--- config.mk ---
export PLATFORM = ihp-sg13g2
export DESIGN_NAME = instruction_sequencer_flat
export DESIGN_NICKNAME = d
export VERILOG_FILES = /design/src/rtl/instruction_sequencer_pkg.sv /design/src/rtl/instruction_sequencer_if.sv /design/src/rtl/instruction_sequencer_decode.sv /design/src/rtl/instruction_sequencer.sv /design/src/flat_wrapper.sv
export SDC_FILE = /design/constraint.sdc
export NUM_CORES = 1
export LEC_CHECK = 0
export BUFFER_PORTS_ARGS = -buffer_cell sg13g2_buf_2
export CAP_MARGIN = 20
export CORE_MARGIN = 35
export CORE_UTILIZATION = 50
export CTS_BUF_LIST = sg13g2_buf_16
export CTS_CLUSTER_DIAMETER = 60
export DETAILED_ROUTE_END_ITERATION = 10
export PLACE_DENSITY = 0.95
export SLEW_MARGIN = 5
export SYNTH_ARGS = -nofsm -noshare
export SYNTH_HDL_FRONTEND = slang
export SYNTH_SLANG_ARGS = --single-unit
--- constraint.sdc ---
create_clock -name Clock -period 1.9 [get_ports Clock]
set_clock_uncertainty 0.15 [all_clocks]
set_input_delay 0.19 -clock Clock [delete_from_list [all_inputs] [get_ports Clock]]
set_output_delay 0.19 -clock Clock [all_outputs]
set_load 0.01 [all_outputs]
--- src/rtl/instruction_sequencer_pkg.sv ---
// seq_pkg: opcodes, FSM states, opcode classes and instruction field positions for instruction_sequencer
package seq_pkg;
  localparam logic [2:0] OP_ADD  = 3'b000;
  localparam logic [2:0] OP_SUB  = 3'b001;
  localparam logic [2:0] OP_NAND = 3'b010;
  localparam logic [2:0] OP_OUT  = 3'b100;
  localparam logic [2:0] OP_LDI  = 3'b101;
  localparam logic [2:0] OP_MV   = 3'b111;
  localparam int OP_MSB  = 15;
  localparam int OP_LSB  = 13;
  localparam int RX_MSB  = 12;
  localparam int RX_LSB  = 10;
  localparam int RY_MSB  = 9;
  localparam int RY_LSB  = 7;
  localparam int IMM_MSB = 9;
  localparam int IMM_LSB = 0;
  typedef enum logic [2:0] {IDLE, FETCH, EX1, EX2, EX3, HALT} state_t;
  typedef struct packed {
    logic alu;
    logic move;
    logic imm;
    logic outp;
    logic illegal;
  } cls_t;
endpackage

--- src/rtl/instruction_sequencer_if.sv ---
// seq_if: instruction fetch and datapath control bundle between memory, sequencer and datapath
interface seq_if #(parameter int NREGS = 8);
  logic             Run;
  logic [15:0]      iin;
  logic             IRin;
  logic [NREGS-1:0] Rin;
  logic [NREGS-1:0] Rout;
  logic             Ain;
  logic             Gin;
  logic             Gout;
  logic             DINout;
  logic [15:0]      DinData;
  logic [2:0]       AluOp;
  logic             OutEn;
  logic [1:0]       Step;
  logic             Clear;
  logic             Done;
  logic             Illegal;
  modport master (output Run, iin, input IRin, Rin, Rout, Ain, Gin, Gout, DINout, DinData, AluOp, OutEn, Step, Clear, Done, Illegal);
  modport slave (input Run, iin, output IRin, Rin, Rout, Ain, Gin, Gout, DINout, DinData, AluOp, OutEn, Step, Clear, Done, Illegal);
endinterface

--- src/rtl/instruction_sequencer_decode.sv ---
// instr_decode: maps IR and FSM state to one-hot register enables and an opcode class
module instr_decode
  import seq_pkg::*;
#(
  parameter int NREGS = 8
) (
  input  logic [15:0]      ir,
  input  state_t           state,
  output logic [NREGS-1:0] rin,
  output logic [NREGS-1:0] rout,
  output cls_t             cls
);
  logic [2:0]       op;
  logic [NREGS-1:0] rx_oh;
  logic [NREGS-1:0] ry_oh;
  assign op    = ir[OP_MSB:OP_LSB];
  assign rx_oh = NREGS'(1) << ir[RX_MSB:RX_LSB];
  assign ry_oh = NREGS'(1) << ir[RY_MSB:RY_LSB];
  // classify the opcode, then pick which register drives and which loads in this step
  always_comb begin
    cls.alu     = op == OP_ADD || op == OP_SUB || op == OP_NAND;
    cls.move    = op == OP_MV;
    cls.imm     = op == OP_LDI;
    cls.outp    = op == OP_OUT;
    cls.illegal = !(cls.alu || cls.move || cls.imm || cls.outp);
    rout = state == EX2 ? ry_oh :
           state == EX1 && cls.move ? ry_oh :
           state == EX1 && (cls.alu || cls.outp) ? rx_oh : '0;
    rin  = state == EX3 || (state == EX1 && (cls.move || cls.imm)) ? rx_oh : '0;
  end
endmodule

--- src/rtl/instruction_sequencer.sv ---
// instruction_sequencer: multi-cycle control FSM with IR; SEQ_ILLEGAL_TRAP_EN makes illegal opcodes halt
module instruction_sequencer
  import seq_pkg::*;
#(
  parameter int NREGS = 8
) (
  input logic  Clock,
  input logic  Resetn,
  seq_if.slave bus
);
`ifdef SEQ_ILLEGAL_TRAP_EN
  localparam bit TRAP = 1'b1;
`else
  localparam bit TRAP = 1'b0;
`endif
  state_t           state;
  state_t           next;
  logic [15:0]      ir;
  logic [NREGS-1:0] rin;
  logic [NREGS-1:0] rout;
  cls_t             cls;
  logic             ex1;
  instr_decode #(.NREGS(NREGS)) u_dec (
    .ir   (ir),
    .state(state),
    .rin  (rin),
    .rout (rout),
    .cls  (cls)
  );
  assign ex1 = state == EX1;
  // state register; reset abandons any partial instruction
  always_ff @(posedge Clock or negedge Resetn) begin
    if (!Resetn) state <= IDLE;
    else state <= next;
  end
  // instruction register captures the word presented during FETCH
  always_ff @(posedge Clock or negedge Resetn) begin
    if (!Resetn) ir <= '0;
    else if (state == FETCH) ir <= bus.iin;
  end
  // step sequencing; Run only matters in IDLE and HALT is left only by reset
  always_comb begin
    next = state == IDLE  ? (bus.Run ? FETCH : IDLE) :
           state == FETCH ? EX1 :
           state == EX1   ? (cls.alu ? EX2 : (cls.illegal && TRAP) ? HALT : IDLE) :
           state == EX2   ? EX3 :
           state == HALT  ? HALT : IDLE;
  end
  // datapath controls decoded from registered state and IR only
  always_comb begin
    bus.IRin    = state == FETCH;
    bus.Rin     = rin;
    bus.Rout    = rout;
    bus.Ain     = ex1 && cls.alu;
    bus.Gin     = state == EX2;
    bus.Gout    = state == EX3;
    bus.DINout  = ex1 && cls.imm;
    bus.OutEn   = ex1 && cls.outp;
    bus.Done    = (ex1 && !cls.alu && !(cls.illegal && TRAP)) || state == EX3;
    bus.Clear   = bus.Done;
    bus.Illegal = (ex1 && cls.illegal) || state == HALT;
    bus.AluOp   = ir[OP_MSB:OP_LSB];
    bus.DinData = {6'b0, ir[IMM_MSB:IMM_LSB]};
    bus.Step    = ex1 || state == HALT ? 2'd1 : state == EX2 ? 2'd2 : state == EX3 ? 2'd3 : 2'd0;
  end
endmodule
--- src/flat_wrapper.sv ---
// flat-port wrapper written by rule: the top's interface ports become plain ports
module instruction_sequencer_flat import seq_pkg::*;
#(
  parameter int NREGS = 8
)
  (Clock, Resetn, bus_Run, bus_iin, bus_IRin, bus_Rin, bus_Rout, bus_Ain, bus_Gin, bus_Gout, bus_DINout, bus_DinData, bus_AluOp, bus_OutEn, bus_Step, bus_Clear, bus_Done, bus_Illegal);
  seq_if #(.NREGS(NREGS)) bus_i ();
  input logic Clock;
  input logic Resetn;
  input wire logic [$bits(bus_i.Run)-1:0] bus_Run;
  input wire logic [$bits(bus_i.iin)-1:0] bus_iin;
  output wire logic [$bits(bus_i.IRin)-1:0] bus_IRin;
  output wire logic [$bits(bus_i.Rin)-1:0] bus_Rin;
  output wire logic [$bits(bus_i.Rout)-1:0] bus_Rout;
  output wire logic [$bits(bus_i.Ain)-1:0] bus_Ain;
  output wire logic [$bits(bus_i.Gin)-1:0] bus_Gin;
  output wire logic [$bits(bus_i.Gout)-1:0] bus_Gout;
  output wire logic [$bits(bus_i.DINout)-1:0] bus_DINout;
  output wire logic [$bits(bus_i.DinData)-1:0] bus_DinData;
  output wire logic [$bits(bus_i.AluOp)-1:0] bus_AluOp;
  output wire logic [$bits(bus_i.OutEn)-1:0] bus_OutEn;
  output wire logic [$bits(bus_i.Step)-1:0] bus_Step;
  output wire logic [$bits(bus_i.Clear)-1:0] bus_Clear;
  output wire logic [$bits(bus_i.Done)-1:0] bus_Done;
  output wire logic [$bits(bus_i.Illegal)-1:0] bus_Illegal;
  assign bus_i.Run = bus_Run;
  assign bus_i.iin = bus_iin;
  assign bus_IRin = bus_i.IRin;
  assign bus_Rin = bus_i.Rin;
  assign bus_Rout = bus_i.Rout;
  assign bus_Ain = bus_i.Ain;
  assign bus_Gin = bus_i.Gin;
  assign bus_Gout = bus_i.Gout;
  assign bus_DINout = bus_i.DINout;
  assign bus_DinData = bus_i.DinData;
  assign bus_AluOp = bus_i.AluOp;
  assign bus_OutEn = bus_i.OutEn;
  assign bus_Step = bus_i.Step;
  assign bus_Clear = bus_i.Clear;
  assign bus_Done = bus_i.Done;
  assign bus_Illegal = bus_i.Illegal;
  instruction_sequencer #(.NREGS(NREGS)) u_core (.Clock(Clock), .Resetn(Resetn), .bus(bus_i));
endmodule
# Word level (Yosys, flattened, before mapping)
# Cells that the tools add are included.
[totals] word_cells=51 out_inout_bits=46 reg_bits=19 inputBits=19
[classes] muxes=14 reduce_logical=23 n_eq_ne=10 shifts=2
[ops] cell="$mux 8" count=4
[ops] cell="$shl 1x3->8 const A" count=2
[ops] cell="$eq 3x3->1 const B" count=5
[ops] cell="$mux 3" count=5
[ops] cell="$logic_or 1x1->1" count=11
[ops] cell="$eq 3x2->1 const B" count=3
[ops] cell="$logic_and 1x1->1" count=8
[ops] cell="$mux 2" count=4
[ops] cell="$eq 3x1->1 const B" count=2
[ops] cell="$logic_not 3->1" count=2
[ops] cell="$logic_not 1->1" count=2
[ops] cell="$mux 1" count=1

# Depth between registers and ports, before layout
# Gate-level depths: netlist of the first run.
[logic_depth] ltp_word=9 ltp_mapped=5 mapped_depth_nobuf=4

# Modules after synthesis
# A second synthesis of the first run with hierarchy kept.
[unflattened] hier_cells=140 area_unflattened_um2=2135.5
[by_module_without_submodules] module="instruction_sequencer" instances=1 area_per_inst_um2=1645.6 cells_per_inst=82 seq_area_each_um2=930.8
[by_module_without_submodules] module="instr_decode" instances=1 area_per_inst_um2=489.9 cells_per_inst=58 seq_area_each_um2=0.0

# Least setup slack after synthesis of the first run
# Ideal clock, no wire load.
[synth_path] path_kind="register to output" from="register u_core.state[1]" to="output bus_Rin[0]" t_arrival_ns=0.765 required_time_ns=1.560 n_path_buf=1 path_stages_with_launch=6 path_slack_ns=0.795 cell_sequence="dfrbpq_1 > nor2b_2 > nand3_1 > a21o_1 > buf_8 > nor3_2"
[synth_between] elab_chain_cells=4 word_cells_on_any_way=5 classes_between="eq/ne (2); mux (1); reduce/logical (2)"
[synth_lines] element="start: declaration" line="instruction_sequencer.sv:16" text="state_t state;"
[synth_lines] element="start signal: assignment" line="instruction_sequencer.sv:34" text="else state <= next;"
[synth_lines] element="$eq 3x2->1" line="instruction_sequencer_decode.sv:29" text="rin = state == EX3 || (state == EX1 && (cls.move || cls.imm)) ? rx_oh : '0;"
[synth_lines] element="$logic_and 1x1->1" line="instruction_sequencer_decode.sv:29"
[synth_lines] element="$logic_or 1x1->1 *" line="instruction_sequencer_decode.sv:29"
[synth_lines] element="$mux 8 *" line="instruction_sequencer_decode.sv:29"
[synth_lines] element="end: declaration" line="flat_wrapper.sv:13" text="output wire logic [$bits(bus_i.Rin)-1:0] bus_Rin;"
# Mark *: on every way between the ends. The rest lies on a longest branch, timed or not.

# Worst setup path in the final report of the first run
[layout_path] from="register u_core.state[1]" to="output bus_Rin[7]"
# The elaborated chain is that of the path after synthesis.

==> flow_metrics.tcl, run 1 <==
set metrics [dict create \
    synth_top_area_share_pct 42.9 \
    setup_ws_ns 0.399 \
    drc_errors 0 \
    grt_overflow 0 \
    cts_setup_buffers 0 \
    final_cell_area_mm2 0.00279 \
    drv_slew 0 \
    grt_pass1_wl_um 8900 \
    place_area_mm2 0.00255 \
    synthFlopType "dfrbpq_1" \
    peakVddDrop_mv 5.66 \
    synth_cells 135 \
    cp_max_fo 8 \
    cts_resized 0 \
    layout-drive-gt1-share_pct 41.4 \
    power_density_mw_per_mm2 827 \
    slowest_delay_ns 0.27 \
    synth_mux_area_share_pct 10.9 \
    tightest_slew_ns 0.247 \
    root_buffer "buf_16" \
    dieArea_mm2 0.0185 \
    dieWidth_um 136 \
    synth_comb_area_leader "simple AND/OR/NAND/NOR gates" \
    synth_commonest_cells "20 x buf_1, 19 x dfrbpq_1, 13 x mux2_1, 13 x nand2_1, 12 x o21ai_1" \
    fp-row-count 16 \
    tapCellCount 0 \
    cpMaxStageDelayCell "a21o_1" \
    holdCritPathClass "in2reg" \
    cts_hold_buf 0 \
    critPathTopFamily "simple AND/OR/NAND/NOR gates" \
    crit_buf_inv 1 \
    synth_seq_cells 19 \
    worst-setup-path-type "reg2out" \
    drv_fanout 0 \
    synth_compound_gate_area_share_pct 7.44 \
    area_delta_synth_final_pct 28.3 \
    cts_made_buffers 5 \
    dpl.hpwl_um 5310 \
    synth-simple-area-share_pct 26.3 \
    finalWirelength_um 6490 \
    outcome "completed" \
    synth_area_mm2 0.00217 \
    num_io_pins 65 \
    cp.required_ns 1.56 \
    synth_cell_types 27 \
    worstPathArrival_ns 1.16 \
    htree_levels 2 \
    synth_most_common_cell "buf_1" \
    ys_seq_area_share_pct 42.9 \
    hold_viol 0 \
    worstSetupEndpointType "primary output" \
    wl_per_cell_um 34.9 \
    clock_sinks 19 \
    initial_core_util_pct 54.6 \
    clk_pin_slew_worst_paths_ns 0.02 \
    die_h_um 136 \
    cts_tree "built" \
    drt-initial-drc-count 42 \
    p_leak_nw 100 \
    cts_max_path_buffers 2 \
    post-place-ws_ns 0.588 \
    relSlewSlack_pct 90.2 \
    yosys_warnings 1 \
    via_per_inst 6.14 \
    vias 1142 \
    design.core.area_mm2 0.00398 \
    grt_max_degree 9 \
    grt_pass1_vias 1140 \
    dr.pass1.iters 4 \
    start_kind "flop" \
    drtAntennaViolNets 0 \
    place_congestion 0.553 \
    drv_cap 0 \
    worstPathCellList "nor2b_2 > nand3_1 > a21o_1 > nor3_2 > buf_2" \
    synth_xor_xnor_area_share_pct 0.669 \
    grt_usage_pct 4.61 \
    syn-mean-instance-area_um2 16.1 \
    synthTopCellsByArea "dfrbpq_1 43%, mux2_1 11%, nor3_2 6.8%" \
    rsz0062_at_grt "no" \
    insertion_delay_ns 0.13 \
    fin_crit_ns 1.50 \
    n_antenna_cell 0 \
    final-setup-viol-count 0 \
    timing.final.crit_share_pct 79.0 \
    antenna_found_initial 0 \
    synth_area_leader_cell "dfrbpq_1" \
    io_buffers 58 \
    max_freq_ghz 0.666 \
    fin_nets 206 \
    setup-tns-final_ns 0 \
]
==> cell type report <==
| class | instances | area (um2) |
|---|---|---|
| Clock inverter | 1 | 5.44 |
| Timing Repair Buffer | 63 | 562 |
| Clock buffer | 5 | 227 |
| Tie cell | 6 | 43.5 |
| Multi-Input combinational cell | 87 | 983 |
| Fill cell | 174 | 1190 |
| Inverter | 5 | 32.7 |
| Sequential cell | 19 | 931 |
==> worst min-delay path, cell delays in order <==
cell,delay (ns)
buf_2,0.06
nand2_1,0.03
o21ai_1,0.04
==> registers in the layout, indices dropped and copies added, names as in the netlist <==
register / count
u_core.state: 3
u_core.ir: 16
==> where the power goes <==
part,internal (mW),switching (mW),total [mW]
clock,0.384,0.133,0.517
sequential,0.817,0.152,0.969
combinational,0.373,0.443,0.816
==> metrics by stage <==
stage / utilization [%] / total power [mW] / hold slack [ns] / instances
2_1_floorplan: - / 1.53 / 0.136 / 140
3_3_place_gp: 64.2 / 1.74 / 0.159 / 180
3_5_place_dp: 64.2 / 1.78 / 0.161 / 180
4_1_cts: 70.0 / 2.32 / 0.0652 / 186
5_1_grt: 70.0 / 2.41 / 0.0725 / 186
6_report: 70.0 / 2.30 / 0.0709 / 186
==> routing by layer <==
metal   track usage (%)  routed length (um)  vias to the layer above
Metal1                -                   -                      556
Metal2             12.5                3620                      529
Metal3             6.62                2620                       57
Metal4                0                 249                        0
Metal5                0                   0                        -
==> cells by family (layout without fill, tap and decap cells) <==
group	Yosys count	count (layout)
other cells	1	6
compound gates	17	17
xor+xnor	1	1
buf+inv	28	74
mux	13	13
simple gates	56	56
flops	19	19
==> layout by cell type (no fill, tap or decap), drive strengths merged, types with 2 or more instances in the layout <==
| cell | count |
|---|---|
| or2 | 3 |
| a21o | 2 |
| mux2 | 13 |
| dfrbpq | 19 |
| nand3 | 10 |
| inv | 6 |
| a21oi | 3 |
| tielo | 6 |
| o21ai | 12 |
| buf | 68 |
| nor3 | 13 |
| nor2 | 5 |
| nand2b | 5 |
| nand2 | 13 |
==> final timing paths <==
kind,start,endpoint,slack [ns],cells after the start
min in group asynchronous,Resetn,u_core.ir[11],0.13,1
hold / removal,bus_iin[9],u_core.ir[9],0.07,3
max in group asynchronous,Resetn,u_core.ir[5],1.17,2
setup reg to reg,u_core.state[0],u_core.ir[5],0.63,4
setup / recovery,u_core.state[1],bus_Rin[7],0.40,5
hold reg to reg,u_core.ir[2],u_core.ir[2],0.16,1
Note: power is estimated with default switching activity, not from simulation.
==> run 2: changes to the inputs <==
--- a/config.mk
+++ b/config.mk
@@ -8,11 +8,11 @@
 export BUFFER_PORTS_ARGS = -buffer_cell sg13g2_buf_2
 export CAP_MARGIN = 20
 export CORE_MARGIN = 35
-export CORE_UTILIZATION = 50
+export CORE_UTILIZATION = 43
 export CTS_BUF_LIST = sg13g2_buf_16
 export CTS_CLUSTER_DIAMETER = 60
 export DETAILED_ROUTE_END_ITERATION = 10
-export PLACE_DENSITY = 0.95
+export PLACE_DENSITY = 0.87
 export SLEW_MARGIN = 5
 export SYNTH_ARGS = -nofsm -noshare
 export SYNTH_HDL_FRONTEND = slang
==> constraint.sdc (replaced) <==
create_clock -name Clock -period 1.2 [get_ports Clock]
set_clock_uncertainty 0.15 [all_clocks]
set_input_delay 0.12 -clock Clock [delete_from_list [all_inputs] [get_ports Clock]]
set_output_delay 0.12 -clock Clock [all_outputs]
set_load 0.01 [all_outputs]
==> run 2 against run 1 <==
Effect of this change: the run now ends with setup timing unresolved; worst setup slack worse by 0.46 ns; worst hold slack got worse by 0.056 ns; final area is 8.7% higher; combinational power rose by 85%; global-route usage down 0.32 points; non-clock buffer count up 23; sequential cell count is the same; cell count rose by 12%; largest cell class unchanged.
==> flow_metrics.tcl, run 2 (same netlist as run 1, synthesis figures left out) <==
set metrics [dict create \
    outcome "complete, but fails checks" \
    violations "setup timing" \
    cts_tree "built" \
    combPwrFrac_pct 39.6 \
    cp_max_fo 5 \
    area_delta_synth_final_pct 39.5 \
    fin_total_pwr_mw 3.82 \
    drv_fanout 0 \
    drv_slew 0 \
    htree_levels 2 \
    io_buffers 58 \
    dpl.hpwl_um 5230 \
    worst-setup-path-type "reg2out" \
    worstSetupEndpointType "primary output" \
    p_leak_nw 136 \
    p_seq_share_pct 39.4 \
    p_clk_share_pct 21.1 \
    r2r_slack_ns 0.06 \
    initial_core_util_pct 45.2 \
    largest_register_ffs 16 \
    grt_usage_pct 4.29 \
    drt-initial-drc-count 47 \
    dieWidth_um 141 \
    p_switching_mw 1.18 \
    max_freq_ghz 0.791 \
    cts_max_path_buffers 2 \
    place_area_mm2 0.00260 \
    grt_max_degree 9 \
    finalWirelength_um 6270 \
    fillers 240 \
    grt_pass1_vias 1253 \
    tapCellCount 0 \
    dieArea_mm2 0.0199 \
    layout-drive-gt1-share_pct 43.5 \
    fin_crit_ns 1.26 \
    final_cell_mix "61 x buf_2, 21 x buf_1, 15 x dfrbpq_1" \
    worstPathArrival_ns 0.99 \
    via_per_inst 5.55 \
    slowest_delay_ns 0.18 \
    power_density_mw_per_mm2 1260 \
    design.core.area_mm2 0.00480 \
    final-setup-viol-count 16 \
    post-place-ws_ns 0.0119 \
    drc_errors 0 \
    die_h_um 141 \
    fp-row-count 18 \
    cts_made_buffers 5 \
    p_int_mw 2.65 \
    fin_nets 229 \
    wl_per_cell_um 30.0 \
    r2r-start "u_core.state[1]" \
    tightest_slew_ns 0.237 \
    cp_common_cell "buf_2" \
    switching_share_pct 30.7 \
    setup.worst_path.start "u_core.state[1]" \
    clock_sinks 19 \
    rsz0062_at_grt "yes" \
    drv_cap 0 \
    crit_end "bus_Rout[3]" \
    holdCritPathClass "in2reg" \
    final_common_cell "buf_2" \
    clk_pin_slew_worst_paths_ns 0.02 \
    grt_overflow 0 \
    timing.final.crit_share_pct 105 \
    drtAntennaViolNets 0 \
    setup_ws_ns -0.0639 \
    place_congestion 0.553 \
    start_kind "flop" \
    fin_hold_ws_ns 0.0145 \
    antenna_found_initial 0 \
    peakVddDrop_mv 6.78 \
    relSlewSlack_pct 90.6 \
    grt_pass1_wl_um 9000 \
    top_regs "u_core.ir x16, u_core.state x3" \
    dr.pass1.iters 4 \
    insertion_delay_ns 0.13 \
    hold_viol 0 \
    cp.required_ns 0.93 \
    n_antenna_cell 0 \
    vias 1160 \
    r2r_cells 5 \
    num_io_pins 65 \
    cpMaxStageDelayCell "dfrbpq_1" \
    final_cell_area_mm2 0.00303 \
    root_buffer "buf_16" \
    top_register "u_core.ir" \
    worstPathCellList "buf_2 > nand2b_2 > nor2_2 > nand3b_1 > o21ai_1 > buf_2" \
    r2r-end "u_core.ir[6]" \
]
==> run 2: cell types whose count changed in the layout (fill, tap and decap cells not counted), sizes merged <==
cell	previous run	this run
buf	68	89
dlygate4sd3	0	2
==> run 2: timing repair <==
item / in CTS / in global routing
resized for setup: 8 / 8
pin swaps: 9 / 9
hold buffers: 2 / 0
endpoints found under the hold margin: 2 / 0
setup buffers: 15 / 2
setup endpoints to repair: 17 / 32
==> run 2: power groups by stage <==
stage	Clock, mW	Combinational [mW]	Sequential (mW)
global route	0.842	1.67	1.53
detailed placement	0	1.33	1.52
floorplan	0	0.959	1.46
CTS	0.814	1.49	1.50
global placement	0	1.31	1.51
finish	0.806	1.51	1.51
==> run 2: worst min-delay path by stage <==
| stage | end | start | depth (start not counted) |
|---|---|---|---|
| final | u_core.ir[10] | bus_iin[10] | 3 |
| after global routing | u_core.ir[11] | bus_iin[11] | 2 |
| after detailed placement | u_core.ir[9] | bus_iin[9] | 3 |
| after CTS | u_core.ir[10] | bus_iin[10] | 3 |
| after floorplan | u_core.ir[0] | Resetn | 0 |
| after global placement | u_core.ir[9] | bus_iin[9] | 3 |
==> run 2: cell type report <==
| class | count | area (um2) | share of cell area [%] |
|---|---|---|---|
| Sequential cell | 19 | 938 | 31.0 |
| Clock buffer | 5 | 227 | 7.49 |
| Timing Repair Buffer | 86 | 777 | 25.7 |
| Clock inverter | 1 | 5.44 | 0.180 |
| Inverter | 5 | 32.7 | 1.08 |
| Multi-Input combinational cell | 87 | 1000 | 33.2 |
| Tie cell | 6 | 43.5 | 1.44 |
==> run 2: layer usage <==
layer | global-route usage, % | vias to the layer above | wire (um)
Metal5 | 0 | - | 0
Metal4 | 0.225 | 0 | 152
Metal3 | 6.97 | 19 | 2800
Metal2 | 10.3 | 539 | 3310
Metal1 | - | 602 | -
==> run 2: critical path, delay by kind of cell (launching register included) <==
family	cells	cell delay [ns]
compound gates	1	0.14
buf+inv	2	0.21
flops	1	0.18
simple gates	3	0.33
==> run 2: stage by stage <==
stage,cells,util (%),setup TNS (ns)
2_1_floorplan,140,-,0
3_3_place_gp,186,54.1,0
3_5_place_dp,186,54.1,0
4_1_cts,209,62.3,-0.356
5_1_grt,209,63.0,-1.52
6_report,209,63.0,-0.475
==> run 3: changes to the inputs <==
--- a/config.mk
+++ b/config.mk
@@ -5,6 +5,7 @@
 export SDC_FILE = /design/constraint.sdc
 export NUM_CORES = 1
 export LEC_CHECK = 0
+export ABC_AREA = 1
 export BUFFER_PORTS_ARGS = -buffer_cell sg13g2_buf_2
 export CAP_MARGIN = 20
 export CORE_MARGIN = 35
@@ -13,7 +14,7 @@
 export CTS_CLUSTER_DIAMETER = 60
 export DETAILED_ROUTE_END_ITERATION = 10
 export PLACE_DENSITY = 0.87
-export SLEW_MARGIN = 5
+export SLEW_MARGIN = 30
 export SYNTH_ARGS = -nofsm -noshare
 export SYNTH_HDL_FRONTEND = slang
 export SYNTH_SLANG_ARGS = --single-unit
==> run 3 against run 2 <==
Effect of this change: the flow still finishes with violations (setup timing); synthesized cell count up 21%; synthesized area rose by 0.25%; largest power group unchanged; worst hold slack barely moved; non-clock buffer count is 13 lower; critical path depth increased by 1; critical endpoint is now bus_Rout[7]; highest routed layer unchanged; largest cell class unchanged; final area shrank 2.9%; sequential power is 4% lower; die area is 0.13% higher.
==> flow_metrics.tcl, run 3 <==
set metrics [dict create \
    drt-initial-drc-count 29 \
    r2r_slack_ns 0.12 \
    tapCellCount 0 \
    clk_pin_slew_worst_paths_ns 0.02 \
    cpMaxStageDelayCell "dfrbpq_2" \
    violations "setup timing" \
    place_congestion 0.546 \
    final_common_cell "buf_2" \
    yosys_warnings 1 \
    grt_max_degree 9 \
    vias 1195 \
    layout-drive-gt1-share_pct 38.7 \
    grt_pass1_wl_um 8210 \
    drv_slew 0 \
    final-setup-viol-count 9 \
    num_io_pins 65 \
    p_switching_mw 1.08 \
    worstSetupEndpointType "primary output" \
    dpl.hpwl_um 5100 \
    area_delta_synth_final_pct 35.0 \
    fin_hold_ws_ns 0.0143 \
    antenna_found_initial 0 \
    insertion_delay_ns 0.13 \
    grt_usage_pct 3.94 \
    hp-start "bus_iin[7]" \
    hold_viol 0 \
    via_per_inst 5.31 \
    dr.pass1.iters 4 \
    drv_fanout 0 \
    relSlewSlack_pct 91.5 \
    n_antenna_cell 0 \
    ys_seq_area_share_pct 42.8 \
    synthTopCellsByArea "dfrbpq_1 43%, nand2_1 12%, nor3_1 7.1%" \
    synth_area_leader_cell "dfrbpq_1" \
    drc_errors 0 \
    largest_register_ffs 16 \
    synth_cell_types 22 \
    worstPathArrival_ns 0.96 \
    cts_made_buffers 5 \
    top_regs "u_core.ir x16, u_core.state x3" \
    max_freq_ghz 0.815 \
    slowest_delay_ns 0.20 \
    setup_ws_ns -0.0266 \
    top_layer_used "Metal4" \
    worst-setup-path-type "reg2out" \
    grt_overflow 0 \
    synth_seq_cells 19 \
    holdPathStages 3 \
    regArea_um2 938 \
    cp.required_ns 0.93 \
    worstPathCellList "inv_4 > nor3_2 > inv_2 > a21oi_2 > nand2_1 > nand2_1 > buf_2" \
    p_int_mw 2.47 \
    r2r-start "u_core.state[0]" \
    clock_sinks 19 \
    fin_crit_ns 1.23 \
    setup-tns-final_ns -0.133 \
    syn-mean-instance-area_um2 13.3 \
    r2r_cells 5 \
    hold_end "u_core.ir[7]" \
    stdcell_count 225 \
    outcome "complete, but fails checks" \
    design.core.area_mm2 0.00483 \
    p_leak_nw 142 \
    final_cell_mix "58 x buf_2, 32 x nand2_1, 17 x nor3_1" \
    fp-row-count 18 \
    timing.final.crit_share_pct 102 \
    top_register "u_core.ir" \
    rsz0062_at_grt "yes" \
    cts_tree "built" \
    dieWidth_um 141 \
    synthFlopType "dfrbpq_1" \
    holdCritPathClass "in2reg" \
    wl_metal2_um 2900 \
    dieArea_mm2 0.0199 \
    finalWirelength_um 6140 \
    cts_hold_buf 0 \
    fillers 258 \
    r2r-end "u_core.ir[6]" \
    wl_metal3_um 3030 \
    synth_most_common_cell "nand2_1" \
    initial_core_util_pct 45.0 \
    synth_cells 164 \
    synth_area_mm2 0.00218 \
    root_buffer "buf_16" \
    power_density_mw_per_mm2 1210 \
    drtAntennaViolNets 0 \
    dp_cells 212 \
    cp_common_cell "nand2_1" \
    io_buffers 58 \
    drv_cap 0 \
    combPwrFrac_pct 36.8 \
    metal4_length_um 212 \
    peakVddDrop_mv 12.1 \
    start_kind "flop" \
    synth_commonest_cells "37 x nand2_1, 20 x buf_1, 19 x dfrbpq_1" \
    wl_per_cell_um 27.3 \
    cp_max_fo 8 \
    htree_levels 2 \
    cts_max_path_buffers 2 \
    tightest_slew_ns 0.213 \
    synth_top_area_share_pct 42.8 \
    die_h_um 141 \
    fin_nets 245 \
    grt_pass1_vias 1144 \
    switching_share_pct 30.5 \
    p_clk_share_pct 22.4 \
    p_seq_share_pct 40.8 \
    multiInputGateArea_um2 960 \
]
## run 3: changes by cell type after synthesis, sizes merged, moves of 7 or more
cell,before,now
o21ai,12,1
nand2,13,38
nor2b,1,8
a21oi,3,11
nor2,5,14
inv,5,18
## run 3: kinds of logic after synthesis
family,count (synthesis),synth area share [%]
compound gates,12,5.25
buf+inv,41,14.3
flops,19,42.8
mux,7,5.84
other cells,1,0.334
simple gates,84,31.4
## run 3: power by group through the flow
stage	clock network (mW)	logic, mW	registers, mW
floorplan	0	0.879	1.39
global route	0.825	1.45	1.47
finish	0.797	1.31	1.45
CTS	0.807	1.28	1.44
global placement	0	1.19	1.42
detailed placement	0	1.23	1.43
## run 3: metal layers
metal	vias up	global-route usage, %
Metal1	635	-
Metal5	-	0
Metal4	0	0
Metal2	518	9.10
Metal3	42	6.88
## run 3: worst max-delay path by stage
stage | start | end | slack (ns) | depth (start not counted)
after detailed placement | u_core.state[0] | u_core.ir[1] | 0.06 | 5
final | u_core.state[1] | bus_Rout[7] | -0.03 | 7
after floorplan | u_core.state[1] | bus_Rin[0] | 0.24 | 6
after CTS | u_core.state[1] | bus_Rout[0] | -0.02 | 7
after global routing | u_core.state[1] | bus_Rout[7] | -0.09 | 7
after global placement | u_core.state[0] | u_core.ir[4] | 0.09 | 5
## run 3: cell type report
class | instances | share of cell area, %
multi-input cells | 103 | 32.7
clock buffers | 5 | 7.72
tie cells | 6 | 1.48
inverters | 18 | 3.83
repair buffers | 73 | 22.2
flip-flops and latches | 19 | 31.9
clock inverters | 1 | 0.185
## run 3: worst max-delay path, delay by kind of cell, from the launching register on
kind | cells | cell delay [ns]
and+or+nand+nor | 3 | 0.29
buffers and inverters | 3 | 0.18
DFF | 1 | 0.20
AOI/OAI and AO/OA | 1 | 0.16
## run 3: repair_timing
item | 4_1_cts | 5_1_grt
resized for setup | 7 | 11
setup buffers | 6 | 3
pin swaps | 3 | 4
setup endpoints to repair | 16 | 30
## run 3: metrics by stage
stage | instance area (um2) | total power [mW] | utilization (%) | worst slack, ns
after global routing | 2940 | 3.74 | 60.8 | -0.0916
after global placement | 2590 | 2.61 | 53.6 | 0.0931
after CTS | 2880 | 3.52 | 59.7 | -0.0206
after floorplan | 2210 | 2.27 | - | 0.238
final | 2940 | 3.55 | 60.8 | -0.0266
after detailed placement | 2590 | 2.65 | 53.6 | 0.0589
